### src/rtl/pattern_autoplayer.sv
// Automated game partner: records symbols shown on pattern_leds, then replays them as timed one-hot button presses.
// Optional feature: define AUTOPLAYER_MISTAKE_EN to add inject_error, which corrupts the last replayed symbol.
module pattern_autoplayer #(
  parameter int MAX_LEN      = 25,
  parameter int PRESS_CYCLES = 4,
  parameter int GAP_CYCLES   = 4,
  parameter int IDLE_TIMEOUT = 16
) (
  input  logic                         clock,
  input  logic                         reset,
  input  logic                         enable,
  input  logic [7:0]                   pattern_leds,
  input  logic                         game_over,
`ifdef AUTOPLAYER_MISTAKE_EN
  input  logic                         inject_error,
`endif
  output logic [7:0]                   buttons,
  output logic                         start_button,
  output logic                         busy,
  output logic [$clog2(MAX_LEN+1)-1:0] seq_len,
  output logic                         overflow
);

  localparam int LW     = $clog2(MAX_LEN + 1);
  localparam int DEPTH  = 1 << LW;
  localparam int CMAX_A = (PRESS_CYCLES > GAP_CYCLES) ? PRESS_CYCLES : GAP_CYCLES;
  localparam int CMAX   = (CMAX_A > IDLE_TIMEOUT) ? CMAX_A : IDLE_TIMEOUT;
  localparam int CW     = $clog2(CMAX + 1);

  localparam logic [CW-1:0] PRESS_LAST = CW'(PRESS_CYCLES - 1);
  localparam logic [CW-1:0] GAP_LAST   = CW'(GAP_CYCLES - 1);
  localparam logic [CW-1:0] DARK_LAST  = CW'(IDLE_TIMEOUT - 1);
  localparam logic [CW-1:0] DARK_MAX   = CW'(IDLE_TIMEOUT);
  localparam logic [LW-1:0] LEN_MAX    = LW'(MAX_LEN);

  typedef enum logic [2:0] {
    S_IDLE  = 3'd0,
    S_START = 3'd1,
    S_WATCH = 3'd2,
    S_PRESS = 3'd3,
    S_GAP   = 3'd4,
    S_DONE  = 3'd5
  } state_t;

  state_t        state_q, state_d;
  logic [CW-1:0] cnt_q, cnt_d;
  logic [LW-1:0] seq_len_q, seq_len_d;
  logic [LW-1:0] rd_ptr_q, rd_ptr_d;
  logic          overflow_q, overflow_d;
  logic          err_q, err_d;
  logic [7:0]    led_prev_q;
  logic [7:0]    buttons_q, buttons_d;
  logic          start_q, start_d;
  logic          busy_q, busy_d;
  logic          cap_we_s;
  logic          inject_s;
  logic [2:0]    sym_s;
  logic [2:0]    buf_q [DEPTH];

  // Lowest set bit wins, matching the chip's button priority encoder.
  function automatic logic [2:0] lowest_set(input logic [7:0] v);
    lowest_set = 3'd0;
    for (int i = 7; i >= 0; i--) begin
      if (v[i]) lowest_set = 3'(i);
    end
  endfunction

`ifdef AUTOPLAYER_MISTAKE_EN
  assign inject_s = inject_error;
`else
  assign inject_s = 1'b0;
`endif

  always_ff @(posedge clock) begin
    if (reset) begin
      state_q    <= S_IDLE;
      cnt_q      <= '0;
      seq_len_q  <= '0;
      rd_ptr_q   <= '0;
      overflow_q <= 1'b0;
      err_q      <= 1'b0;
      led_prev_q <= 8'd0;
      buttons_q  <= 8'd0;
      start_q    <= 1'b0;
      busy_q     <= 1'b0;
    end else begin
      state_q    <= state_d;
      cnt_q      <= cnt_d;
      seq_len_q  <= seq_len_d;
      rd_ptr_q   <= rd_ptr_d;
      overflow_q <= overflow_d;
      err_q      <= err_d;
      led_prev_q <= pattern_leds;
      buttons_q  <= buttons_d;
      start_q    <= start_d;
      busy_q     <= busy_d;
    end
  end

  always_ff @(posedge clock) begin
    if (cap_we_s) buf_q[seq_len_q] <= lowest_set(pattern_leds);
  end

  always_comb begin
    state_d    = state_q;
    cnt_d      = cnt_q;
    seq_len_d  = seq_len_q;
    rd_ptr_d   = rd_ptr_q;
    overflow_d = overflow_q;
    err_d      = err_q;
    cap_we_s   = 1'b0;
    if (!enable) begin
      state_d   = S_IDLE;
      cnt_d     = '0;
      seq_len_d = '0;
      rd_ptr_d  = '0;
    end else if (game_over && (state_q == S_START || state_q == S_WATCH ||
                               state_q == S_PRESS || state_q == S_GAP)) begin
      state_d = S_DONE;
      cnt_d   = '0;
    end else begin
      case (state_q)
        S_IDLE: begin
          if (!game_over) begin
            state_d    = S_START;
            cnt_d      = '0;
            overflow_d = 1'b0;
          end else begin
            state_d = S_IDLE;
          end
        end
        S_START: begin
          if (cnt_q == PRESS_LAST) begin
            state_d   = S_WATCH;
            cnt_d     = '0;
            seq_len_d = '0;
            rd_ptr_d  = '0;
          end else begin
            cnt_d = cnt_q + CW'(1);
          end
        end
        // cnt_q doubles as the dark-cycle counter while watching.
        S_WATCH: begin
          if (pattern_leds != 8'd0) begin
            cnt_d = '0;
            if (led_prev_q == 8'd0) begin
              if (seq_len_q == LEN_MAX) begin
                overflow_d = 1'b1;
              end else begin
                cap_we_s  = 1'b1;
                seq_len_d = seq_len_q + LW'(1);
              end
            end else begin
              cap_we_s = 1'b0;
            end
          end else if (cnt_q >= DARK_LAST && seq_len_q != '0) begin
            state_d  = S_PRESS;
            cnt_d    = '0;
            rd_ptr_d = '0;
          end else if (cnt_q != DARK_MAX) begin
            cnt_d = cnt_q + CW'(1);
          end else begin
            cnt_d = cnt_q;
          end
        end
        S_PRESS: begin
          if (cnt_q == PRESS_LAST) begin
            state_d = S_GAP;
            cnt_d   = '0;
          end else begin
            cnt_d = cnt_q + CW'(1);
          end
        end
        S_GAP: begin
          if (cnt_q == GAP_LAST) begin
            cnt_d = '0;
            if (rd_ptr_q + LW'(1) == seq_len_q) begin
              state_d   = S_WATCH;
              seq_len_d = '0;
              rd_ptr_d  = '0;
            end else begin
              state_d  = S_PRESS;
              rd_ptr_d = rd_ptr_q + LW'(1);
            end
          end else begin
            cnt_d = cnt_q + CW'(1);
          end
        end
        S_DONE: begin
          state_d = S_DONE;
        end
        default: begin
          state_d = S_IDLE;
          cnt_d   = '0;
        end
      endcase
    end
    // Mistake decision is latched once, when a press begins.
    if (state_d == S_PRESS && state_q != S_PRESS) begin
      err_d = inject_s && (rd_ptr_d == seq_len_q - LW'(1));
    end else begin
      err_d = (state_d == S_PRESS) ? err_q : 1'b0;
    end
  end

  always_comb begin
    buttons_d = 8'd0;
    start_d   = 1'b0;
    busy_d    = 1'b0;
    sym_s     = buf_q[rd_ptr_d] + {2'b00, err_d};
    case (state_d)
      S_START: begin
        start_d = 1'b1;
        busy_d  = 1'b1;
      end
      S_WATCH, S_GAP: begin
        busy_d = 1'b1;
      end
      S_PRESS: begin
        busy_d    = 1'b1;
        buttons_d = 8'd1 << sym_s;
      end
      default: begin
        busy_d = 1'b0;
      end
    endcase
  end

  assign buttons      = buttons_q;
  assign start_button = start_q;
  assign busy         = busy_q;
  assign seq_len      = seq_len_q;
  assign overflow     = overflow_q;

endmodule

### config.mk
export PLATFORM = asap7
export DESIGN_NAME = pattern_autoplayer
export DESIGN_NICKNAME = d
export VERILOG_FILES = /design/src/rtl/pattern_autoplayer.sv
export SDC_FILE = /design/constraint.sdc
export NUM_CORES = 1
export LEC_CHECK = 0
export ABC_AREA = 1
export ABC_CLOCK_PERIOD_IN_PS = 390
export BUFFER_PORTS_ARGS = -buffer_cell BUFx2_ASAP7_75t_R
export CAP_MARGIN = 20
export CORE_MARGIN = 0.5
export CORE_UTILIZATION = 54
export CORNER = BC
export CTS_CLUSTER_DIAMETER = 25
export DETAILED_ROUTE_END_ITERATION = 6
export PLACE_DENSITY_LB_ADDON = 0.05
export SETUP_SLACK_MARGIN = 5.0
export SLEW_MARGIN = 20
export SYNTH_ARGS = -nofsm -noshare
export SYNTH_HDL_FRONTEND = slang
export SYNTH_SLANG_ARGS = --single-unit
### constraint.sdc
# times in ps, capacitances in fF
create_clock -name clock -period 390 [get_ports clock]
set_clock_uncertainty 10 [all_clocks]
set_input_delay 58.5 -clock clock [delete_from_list [all_inputs] [get_ports clock]]
set_output_delay 58.5 -clock clock [all_outputs]
set_load 1 [all_outputs]
# [Word-level counts from Yosys, hierarchy flattened]
# Memories as Yosys holds them, arrays and structs flattened.
# Index checks and enable logic that the tools add are counted.
[totals] regBits=38 ramBits=96 in_bits=12 output_inout_bits=16 word_cells=121 memories=1
[memory_table] memory="buf_q" depth=32 word_bits=3 rd=1 rd_clocked_by_memory_dff=0 wr=1 line="58" text="logic [2:0] buf_q [DEPTH];"
[op_classes] add_sub_neg=4 n_lt_le_gt_ge=1 eq_ne=23 shifts=1 muxes=57 bitwise=4 n_reduce_logical=20
[op_table] op="$mux W5" n=18
[op_table] op="$mux W3" n=16
[op_table] op="$pmux W5 S3" n=2
[op_table] op="$pmux W5 S4" n=1
[op_table] op="$mux W1" n=18
[op_table] op="$pmux W3 S6" n=1
[op_table] op="$add A5 B1 Y5 const B" n=3
[op_table] op="$eq A3 B2 Y1 const B" n=4
[op_table] op="$ne A2 B1 Y1 const B" n=6
[op_table] op="$eq A3 B3 Y1 const B" n=3
[op_table] op="$logic_not A8 Y1" n=1
[op_table] op="$reduce_and A8 Y1" n=1
[op_table] op="$reduce_bool A8 Y1" n=1
[op_table] op="$shl A1 B3 Y8 const A" n=1
[op_table] op="$reduce_and A7 Y1" n=1
[op_table] op="$eq A3 B1 Y1 const B" n=2
[op_table] op="$reduce_or A3 Y1" n=2
[op_table] op="$eq A5 B2 Y1 const B" n=1
[op_table] op="$eq A5 B5 Y1" n=1
[op_table] op="$eq A5 B5 Y1 const B" n=1
[op_table] op="$ge A5 B4 Y1 const B" n=1
[op_table] op="$ne A5 B5 Y1 const B" n=1
[op_table] op="$reduce_bool A5 Y1" n=1
[op_table] op="$ne A2 B2 Y1 const B" n=2
[op_table] op="other kinds (13)" n=21

# [Logic depth before layout (Yosys ltp)]
# Gate-level depths: netlist of the first run.
[logic_depth] ltp_word=12 depth_mapped=23 mapped_depth_nobuf=21

# [Least setup slack after synthesis of the first run]
# No wires, ideal clock.
[synth_path] kind="reg-to-reg" from="register state_q[0]" to="register buttons_q[0], in the netlist buttons[0]" setup_time_ps=14.8 t_arrival_ps=355.6 required_ps=365.2 setup_slack_ps=9.6 stages_incl_launch_ff=21 path_buffers=0 synth_period_minus_slack_ps=380.4 cell_sequence="DFFHQNx1 AND2x4 NAND2x2 INVx3 OAI21x1 NAND2x1 INVx2 NAND2x1 INVx1 NAND2x1 NAND2x1 AOI21x1 INVx1 OAI21x1 AOI21x1 NOR2x1 INVx2 NOR2x1 NOR2x1 NAND2x1 NOR2x1"
[synth_via] elab_chain_cells=12 word_cells_on_any_way=31 classes_between="add/sub: 1; eq/ne: 7; shift: 1; mux: 13; bitwise: 1; reduce/logical: 7; memory: 1"
[synth_rtl] element="start, declared" line="45" text="state_t state_q, state_d;"
[synth_rtl] element="start signal, assigned" line="87" text="state_q <= state_d;"
[synth_rtl] element="parallel branches: the longest is 12 deep, another holds $mem_v2 Z32 W3"
[synth_rtl] element="end signal, assigned" line="94" text="buttons_q <= buttons_d;"
[synth_rtl] element="end, declared" line="52" text="logic [7:0] buttons_q, buttons_d;"
# Parallel ways; which one is timed is not known.
# A chain may end at the register's enable or synchronous reset.

# [Worst setup path in the final report of the first run]
[layout_path] from="register state_q[2]" to="register buttons_q[1], in the netlist buttons[1]"
# The elaborated chain is that of the path after synthesis.

==> results of run 1 <==
-- cells in the mapped netlist (2+ instances only) --
| cell | number | area, sq um |
|---|---|---|
| BUFx2 | 25 | 1.82 |
| BUFx4f | 3 | 0.350 |
| INVx1 | 127 | 5.55 |
| AND4x1 | 6 | 0.612 |
| NAND2x2 | 4 | 0.583 |
| NOR2x1 | 168 | 14.7 |
| AND5x1 | 2 | 0.233 |
| OR2x2 | 3 | 0.262 |
| INVx2 | 5 | 0.292 |
| BUFx3 | 16 | 1.40 |
| AOI21x1 | 110 | 12.8 |
| XOR2x2 | 2 | 0.321 |
| NAND2x1 | 64 | 5.60 |
| OA211x2 | 4 | 0.467 |
| NOR2x2 | 2 | 0.292 |
| DFFHQNx1 | 131 | 38.2 |
| AO21x1 | 115 | 10.1 |
| BUFx6f | 9 | 1.31 |
| OAI21x1 | 94 | 11.0 |
| OA21x2 | 9 | 0.919 |
| AO32x1 | 2 | 0.233 |
| NOR3x1 | 5 | 0.802 |
| AND3x1 | 58 | 5.07 |
| AND2x2 | 46 | 4.02 |
| NAND3x1 | 22 | 3.53 |
-- metrics by stage --
step / setup TNS (ps) / setup slack [ps] / area (sq um) / utilization [%] / cells
floorplan: 0 / 9.56 / 122 / - / 1041
detailed placement: 0 / 3.73 / 127 / 57.3 / 1175
CTS: 0 / 5.12 / 134 / 60.2 / 1215
finish: -80.1 / -10.8 / 139 / 62.4 / 1253
global placement: 0 / 7.72 / 127 / 57.3 / 1175
global route: -92.3 / -12.3 / 139 / 62.4 / 1253
-- repair_timing --
item,in CTS,in global routing
hold buffers,8,0
gates resized for setup,0,25
setup buffers,0,36
hold endpoints to repair,8,0
endpoints found under the setup margin,0,8
-- where the power goes --
group          switching, W  internal [W]  leakage, nW  total [W]
sequential       0.00000165      0.000509         18.7   0.000510
clock              0.000247      0.000364         5.39   0.000611
combinational     0.0000357     0.0000225         77.3  0.0000583
total              0.000284      0.000895          101    0.00118
-- logic make-up after synthesis --
| family | count (synthesis) | synth area share, % |
|---|---|---|
| simple gates | 385 | 29.9 |
| compound gates | 334 | 29.1 |
| buf+inv | 188 | 9.18 |
| flops | 131 | 31.4 |
| xor+xnor | 3 | 0.395 |
-- cell usage in the layout, fill, tap and decap left out, types with 7 or more instances in the layout --
master	Yosys	final
BUFx6f	9	15
NOR2x2	2	8
BUFx2	25	35
NAND3x1	22	22
INVx3	1	7
BUFx10	0	18
AO21x1	115	115
AOI21x1	110	110
NOR2x1	168	162
DFFHQNx1	131	130
OA21x2	9	9
OAI21x1	94	94
BUFx3	16	63
NAND2x1	64	62
AND2x2	46	45
AND3x1	58	58
INVx1	127	125
-- cell type report --
| type | instances | area (sq um) | area share [%] |
|---|---|---|---|
| multi-input cells | 722 | 72.9 | 52.6 |
| flip-flops and latches | 131 | 38.2 | 27.6 |
| repair buffers | 125 | 12.6 | 9.06 |
| inverters | 133 | 5.96 | 4.30 |
| clock buffers | 21 | 4.71 | 3.40 |
| well taps | 110 | 3.21 | 2.31 |
| clock inverters | 11 | 1.05 | 0.757 |
-- critical path: stages (launching register included) --
cell      delay [ps]
DFFHQNx2          52
AND2x4            22
NAND2x2           12
INVx3              7
OAI21x1           12
NAND2x1           12
BUFx3             16
OAI21x1            9
AOI21x1           15
BUFx24            28
AOI21x1           28
NOR2x1            15
NAND2x1           11
AOI21x1            9
AOI21x1           10
NAND2x1           13
NAND3x1           15
NAND2x1           16
OR2x2             23
NOR2x1             8
-- registers in the layout, summed over array words and instances (netlist names) --
| register | flops |
|---|---|
| led_prev_q | 8 |
| state_q | 3 |
| overflow | 1 |
| buf_q | 93 |
| rd_ptr_q | 5 |
| cnt_q | 5 |
| start_button | 1 |
| err_q | 1 |
| busy | 1 |
| buttons | 8 |
| seq_len | 5 |
-- how the worst max path moves through the flow --
stage	depth (start not counted)	slack [ps]	to
after floorplan	20	10	buttons[0]
after global placement	20	8	buttons[3]
after detailed placement	20	4	buttons[0]
after CTS	20	5	buttons[0]
after global routing	21	-12	buttons[7]
final	19	-11	buttons[1]
-- routing by layer --
metal | GRT usage [%] | up-vias
M7 | 0 | -
M6 | 0 | 0
M5 | 2.12 | 0
M4 | 1.97 | 34
M3 | 25.4 | 342
M2 | 29.4 | 4907
M1 | - | 3575
==> results_dict.tcl, run 1 <==
set metrics [dict create \
    root_buffer "BUFx4" \
    fin_hold_ws_ps 9.84 \
    p_per_area_nw_per_um2 8510 \
    route.m3.wl_mm 1.33 \
    cp.required_ps 432 \
    netlist_area_sq_um 122 \
    r2r-end "buttons[1]" \
    diodes 0 \
    tightest_slew_ps 147 \
    ys_warn_count 2 \
    nets 1142 \
    fin_ws_ps -10.8 \
    die_area_sq_um 257 \
    drt_pre_antenna_iters 4 \
    area_growth_pct 13.8 \
    worst_setup_path_start_kind "register" \
    max-vdd-ir-drop_mv 2.88 \
    viasPerCell 7.07 \
    worstHoldStart "reset" \
    dpl.hpwl_mm 1.80 \
    violations "setup timing" \
    p_leak_nw 101 \
    rows 55 \
    drive_gt1_share_pct 21.6 \
    path_class "reg -> reg" \
    synthArstFlopShare_pct 0 \
    clkTransAtPathRegs_ps 14 \
    outcome "complete, but fails checks" \
    clock_sinks 131 \
    arrival_ps 442 \
    place.gp.congestion 0.576 \
    synth_fp_nets 1053 \
    num_io_pins 28 \
    timing.final.hold_violations 0 \
    highest_layer "M5" \
    die_y_um 16.0 \
    wl_m4_um 163 \
    end_kind "register" \
    slew_viol_final 0 \
    cp_max_fo 55 \
    r2r_slack_ps -11 \
    ys_types 34 \
    vias 8858 \
    timing.max_cap.violations 0 \
    cts_max_level 4 \
    cts_tree "built" \
    cp-startpoint "state_q[2]" \
    yosysSeqAreaShare_pct 31.4 \
    routedWlPerCell_um 2.05 \
    whs_path_depth 2 \
    ant_nets 0 \
    cts.path.max_buffers 2 \
    layout_worst_path_cycle_share_pct 103 \
    grt_max_degree 56 \
    reg2reg_from "state_q[2]" \
    drt-m2-wl_mm 1.05 \
    grt.overflow.total 0 \
    synth-seq-cells 131 \
    die_w_um 16.0 \
    setup_viol 8 \
    start_util_pct 54.8 \
    hold_end "led_prev_q[2]" \
    netlist_instances 1041 \
    fmaxAchievable_mhz 2490 \
    ys.flop_type "DFFHQNx1" \
    cts_made_buffers 17 \
    drc 0 \
    core-area_sq_um 222 \
    rr_worst_depth 19 \
    grt_use_total_pct 12.2 \
    port_buffers 27 \
    hp-class "in -> reg" \
    synth.avg_cell_area_sq_um 0.117 \
    drt_iter0_markers 107 \
    grt_pass1_vias 7835 \
    clock_latency_ps 63 \
    finalPower_w 0.00118 \
    grt_pass1_wl_mm 3.98 \
    rsz0062_at_grt "yes" \
    period_minus_slack_ps 401 \
    routed_wl_mm 2.57 \
    maxSlewHeadroom_pct 54.1 \
    n_fill_cell 1262 \
]
Power figures use the tool's default switching activity.
==> run 2, diff against run 1 <==
--- a/config.mk
+++ b/config.mk
@@ -5,7 +5,7 @@
 export SDC_FILE = /design/constraint.sdc
 export NUM_CORES = 1
 export LEC_CHECK = 0
-export ABC_AREA = 1
+export ABC_AREA = 0
 export ABC_CLOCK_PERIOD_IN_PS = 390
 export BUFFER_PORTS_ARGS = -buffer_cell BUFx2_ASAP7_75t_R
 export CAP_MARGIN = 20
==> run 2 against run 1 <==
The flow now finishes without violations. Core utilization fell by 2.0 points. First-iteration DRC count increased by 59%. Worst setup slack improved by 25 ps. Clock-buffer cell count is 4 lower. Total power shrank 10%. Critical path depth decreased by 5. Clock power down 17%. Synthesized cell count fell by 21%. Cell area is 17% lower. Routed wire length decreased by 8.4%. Sequential power about the same. Non-clock buffer count shrank 41.
==> results_dict.tcl, run 2 <==
set metrics [dict create \
    final_cell_mix "139 x OA21x2, 129 x DFFHQNx1, 124 x NAND2x1" \
    routed_wl_mm 2.36 \
    timing.critical_path.cells "INVx1 -> AND5x1 -> AND4x1 -> BUFx3 -> AO31x2 -> BUFx3 -> BUFx3 -> AND3x1 -> OA21x2 -> OA31x2 -> AO221x1 -> AND2x4 -> XNOR2x1 -> AND3x1" \
    period_minus_slack_ps 376 \
    p_per_area_nw_per_um2 9170 \
    largest_reg_flops 93 \
    grt_max_degree 39 \
    cts_tree "built" \
    synthTopCellsByCount "139 x OA21x2, 131 x DFFHQNx1, 124 x NAND2x1" \
    die_w_um 14.9 \
    drt_iter0_markers 170 \
    synth_fp_nets 832 \
    fin_ws_ps 14.0 \
    cp_num_buf_inv 4 \
    path_class "reg -> reg" \
    dpl_worst_slack_ps -3.77 \
    fin_util_pct 60.4 \
    synth.top_cell.area_share_pct 36.4 \
    synth.avg_cell_area_sq_um 0.128 \
    tightest_slew_ps 131 \
    clock_sinks 131 \
    tns_ps 0 \
    maxSlewHeadroom_pct 59.1 \
    max_stage_delay_ps 51 \
    arrival_ps 419 \
    postCtsSetupRepairBufs 0 \
    drt_pre_antenna_iters 4 \
    max-vdd-ir-drop_mv 3.26 \
    cts_max_level 4 \
    synth_top_cell_by_area "DFFHQNx1" \
    grt_pass1_vias 6975 \
    cp.required_ps 433 \
    vias 7747 \
    wl_m4_um 203 \
    regMostFlops "buf_q" \
    clock_latency_ps 63 \
    viasPerCell 7.84 \
    rsz0062_at_grt "no" \
    worst_setup_path_start_kind "register" \
    critPathTopFamily "simple AND/OR/NAND/NOR gates" \
    netlist_instances 820 \
    rows 51 \
    final_cell_area_sq_um 115 \
    timing.max_cap.violations 0 \
    grt.overflow.total 0 \
    place.gp.congestion 0.579 \
    core-area_sq_um 191 \
    setup_viol 0 \
    diodes 0 \
    yosysMostFrequentCell "OA21x2" \
    area_growth_pct 10.1 \
    nets 886 \
    slew_viol_final 0 \
    place_area_sq_um 110 \
    cts.path.max_buffers 2 \
    ys_warn_count 2 \
    drive_gt1_share_pct 40.1 \
    grt_use_total_pct 12.9 \
    finalPower_w 0.00106 \
    root_buffer "BUFx4" \
    routedWlPerCell_um 2.38 \
    grt_pass1_wl_mm 3.61 \
    num_io_pins 28 \
    end_kind "register" \
    synth-seq-cells 131 \
    ys.flop_type "DFFHQNx1" \
    yosysSeqAreaShare_pct 36.4 \
    clkTransAtPathRegs_ps 13 \
    timing.final.hold_violations 0 \
    die_area_sq_um 223 \
    dpl.hpwl_mm 1.73 \
    cp_max_fo 7 \
    layout_worst_path_cycle_share_pct 96.4 \
    ys_types 45 \
    cts_made_buffers 17 \
    layout_commonest_cell "OA21x2" \
    die_y_um 14.9 \
    start_util_pct 54.8 \
    drt-m2-wl_um 971 \
    fmaxAchievable_mhz 2660 \
    netlist_area_sq_um 105 \
    ys_top_cells_by_area "DFFHQNx1 36%, OA21x2 14%, NAND2x1 10%" \
    ant_nets 0 \
    drc 0 \
    cp_slowest_cell "DFFHQNx1" \
    p_leak_nw 85.1 \
    outcome "completed" \
    hp-class "in -> reg" \
    route.m3.wl_mm 1.14 \
    crit_path_frequent_cell "BUFx3" \
    port_buffers 27 \
    synthArstFlopShare_pct 0 \
]
run 2: logic make-up after synthesis:
| family | share of synthesized area [%] |
|---|---|
| DFF | 36.4 |
| AOI/OAI and AO/OA | 25.0 |
| xor gates and xnor gates | 2.17 |
| buffers and inverters | 6.76 |
| and+or+nand+nor | 29.6 |
run 2: report_power, final:
group          switching (W)  internal [W]
clock network       0.000239      0.000266
logic              0.0000266     0.0000179
registers         0.00000112      0.000508
run 2: layer usage:
| metal | share of wire [%] | track usage, % |
|---|---|---|
| M2 | 41 | 32.3 |
| M3 | 49 | 25.1 |
| M4 | 8.6 | 2.53 |
| M5 | 1.6 | 2.83 |
| M6 | 0 | 0 |
| M7 | 0 | 0 |
run 2: worst paths after layout:
kind                    from             to  slack, ps  cells after the start
max reg2reg         cnt_q[0]     buttons[7]         14                     14
min reg2reg      buf_q[4][0]    buf_q[4][0]         30                      1
max                 cnt_q[0]     buttons[7]         14                     14
min          pattern_leds[5]  led_prev_q[5]          2                      2
run 2: metrics by stage:
stage               cells  hold WS (ps)
finish                988          2.41
global route          988         0.282
CTS                   988          1.24
detailed placement    955          29.6
global placement      955          29.0
floorplan             820          26.8
run 2: timing repair:
action,4_1_cts,5_1_grt
hold endpoints to repair,2,0
endpoints found under the setup margin,0,8
resized for setup,0,3
hold buffers,2,0
run 2: worst reg2reg max path, stage delays in order (launching register included):
cell and delay [ps]:
DFFHQNx1 51, INVx1 15, AND5x1 41, AND4x1 34, BUFx3 18, AO31x2 21
BUFx3 20, BUFx3 18, AND3x1 21, OA21x2 19, OA31x2 18, AO221x1 24
AND2x4 18, XNOR2x1 19, AND3x1 22
run 2: layout make-up:
type | instances | area [sq um]
Clock buffer | 17 | 3.37
Timing Repair Buffer | 84 | 7.22
Tap cell | 102 | 2.97
Sequential cell | 131 | 38.2
Fill cell | 988 | 75.7
Multi-Input combinational cell | 587 | 59.5
Clock inverter | 14 | 1.71
Inverter | 53 | 2.36
==> run 3, diff against run 2 <==
--- a/config.mk
+++ b/config.mk
@@ -14,6 +14,7 @@
 export CORNER = BC
 export CTS_CLUSTER_DIAMETER = 25
 export DETAILED_ROUTE_END_ITERATION = 6
+export MAX_ROUTING_LAYER = M5
 export PLACE_DENSITY_LB_ADDON = 0.05
 export SETUP_SLACK_MARGIN = 5.0
 export SLEW_MARGIN = 20
==> run 3 against run 2 <==
Critical path depth is 2 lower. Global-route usage is 4.2 points higher. Routed wire length is 1.5% higher. Sequential power hardly changed. Core utilization is 0.81 points higher. Clock-buffer cell count is 9 higher. Hold slack better by 0.25 ps. Largest power group is now the clock network.
==> results_dict.tcl, run 3 (same netlist as run 2, synthesis figures left out) <==
set metrics [dict create \
    cp_max_fo 15 \
    largest_reg_flops 93 \
    slew_viol_final 0 \
    grt_pass1_vias 7053 \
    area_growth_pct 11.6 \
    grt_use_total_pct 17.1 \
    port_buffers 27 \
    rows 51 \
    cts_max_level 4 \
    fmaxAchievable_mhz 2650 \
    regMostFlops "buf_q" \
    period_minus_slack_ps 377 \
    clock_latency_ps 64 \
    dpl.hpwl_mm 1.74 \
    nets 890 \
    crit_path_frequent_cell "AND2x4" \
    max_stage_delay_ps 51 \
    arrival_ps 420 \
    rr_worst_depth 12 \
    final_cell_mix "139 x OA21x2, 129 x DFFHQNx1, 124 x NAND2x1" \
    die_w_um 14.9 \
    outcome "completed" \
    r2r-end "buttons[3]" \
    setup_viol 0 \
    drt_pre_antenna_iters 4 \
    die_y_um 14.9 \
    drive_gt1_share_pct 40.3 \
    fin_ws_ps 13.3 \
    cp.required_ps 434 \
    dpl_worst_slack_ps -4.14 \
    routed_wl_mm 2.39 \
    tightest_slew_ps 128 \
    num_io_pins 28 \
    reg2reg_from "cnt_q[0]" \
    hold_end "led_prev_q[5]" \
    grt.overflow.total 0 \
    diodes 0 \
    cts.path.max_buffers 2 \
    grt_pass1_wl_mm 3.69 \
    layout_commonest_cell "OA21x2" \
    path_class "reg -> reg" \
    hp-class "in -> reg" \
    root_buffer "BUFx4" \
    die_area_sq_um 223 \
    start_util_pct 54.8 \
    timing.final.hold_violations 0 \
    rsz0062_at_grt "no" \
    cp_slowest_cell "DFFHQNx1" \
    r2r_slack_ps 13 \
    maxSlewHeadroom_pct 59.9 \
    clock_sinks 131 \
    drt_iter0_markers 174 \
    vias 7652 \
    finalPower_w 0.00119 \
    worst_setup_path_start_kind "register" \
    multi_input_area_sq_um 59.5 \
    timing.critical_path.cells "INVx1 -> AND5x1 -> AND4x1 -> INVx2 -> AO211x2 -> AND2x4 -> OA211x2 -> OR4x1 -> AO33x2 -> AND2x4 -> XNOR2x1 -> AND3x1" \
    ant_nets 0 \
    max-vdd-ir-drop_mv 3.61 \
    n_fill_cell 989 \
    grt_max_degree 39 \
    regArea_sq_um 38.2 \
    cts_made_buffers 17 \
    viasPerCell 7.71 \
    timing.max_cap.violations 0 \
    whs_path_depth 2 \
    drc 0 \
    p_per_area_nw_per_um2 10200 \
    clkTransAtPathRegs_ps 13 \
    p_leak_nw 87.0 \
    routedWlPerCell_um 2.41 \
    core-area_sq_um 191 \
    cts_tree "built" \
    worstHoldStart "pattern_leds[5]" \
    layout_worst_path_cycle_share_pct 96.6 \
    place.gp.congestion 0.654 \
    end_kind "register" \
]
==> run 3: cell count changes in the layout (fill, tap and decap cells not counted) <==
cell | previous run | this run
CKINVDCx5p33 | 2 | 1
BUFx4f | 0 | 3
BUFx3 | 50 | 54
INVx3 | 6 | 0
BUFx12 | 0 | 4
INVx5 | 5 | 3
BUFx24 | 0 | 2
==> run 3: layout make-up <==
type	instances	area share, %
Timing Repair Buffer	88	6.47
Tap cell	102	2.54
Multi-Input combinational cell	587	50.9
Sequential cell	131	32.7
Clock buffer	26	4.73
Clock inverter	5	0.636
Inverter	53	2.02
==> run 3: how the worst max path moves through the flow <==
stage                                from    endpoint  slack (ps)  cells past startpoint
after detailed placement  pattern_leds[5]  buttons[4]          -4                     14
after CTS                     rd_ptr_q[0]  buttons[3]          13                     14
after global routing             cnt_q[0]  buttons[6]           5                     13
after global placement    pattern_leds[5]  buttons[6]        0.09                     14
final                            cnt_q[0]  buttons[3]          13                     12
after floorplan           pattern_leds[3]  buttons[2]          22                     13
==> run 3: routing by layer <==
metal / wire length (um) / GRT usage [%]
M7: 0 / -
M6: 0 / -
M5: 31 / 2.41
M4: 206 / 3.64
M3: 1180 / 26.2
M2: 969 / 31.8
==> run 3: what timing repair did <==
item,in CTS,in global routing
endpoints found under the setup margin,0,8
hold buffers,2,0
resized for setup,0,3
setup buffers,0,3
endpoints found under the hold margin,2,0
==> run 3: report_power, final <==
| group | total [W] | internal, W | leakage (nW) | switching [W] |
|---|---|---|---|---|
| Sequential | 0.000509 | 0.000508 | 17.9 | 0.00000111 |
| Clock | 0.000637 | 0.000408 | 5.73 | 0.000229 |
| Combinational | 0.0000451 | 0.0000181 | 63.4 | 0.0000269 |
==> run 3: per-stage QoR <==
step	std cells	utilization, %	instance area (sq um)	TNS, ps	hold slack (ps)
2_1_floorplan	820	-	105	0	26.8
3_3_place_gp	956	57.7	110	0	29.0
3_5_place_dp	956	57.7	110	-15.3	29.2
4_1_cts	989	61.0	117	0	1.52
5_1_grt	992	61.2	117	0	0.107
6_report	992	61.2	117	0	2.66
==> run 3: critical path, delay by kind of cell (launching register included) <==
kind / cells / cell delay [ps]
AOI/OAI and AO/OA: 3 / 91
buffers and inverters: 2 / 26
xor gates and xnor gates: 1 / 14
DFF: 1 / 51
and+or+nand+nor: 6 / 169
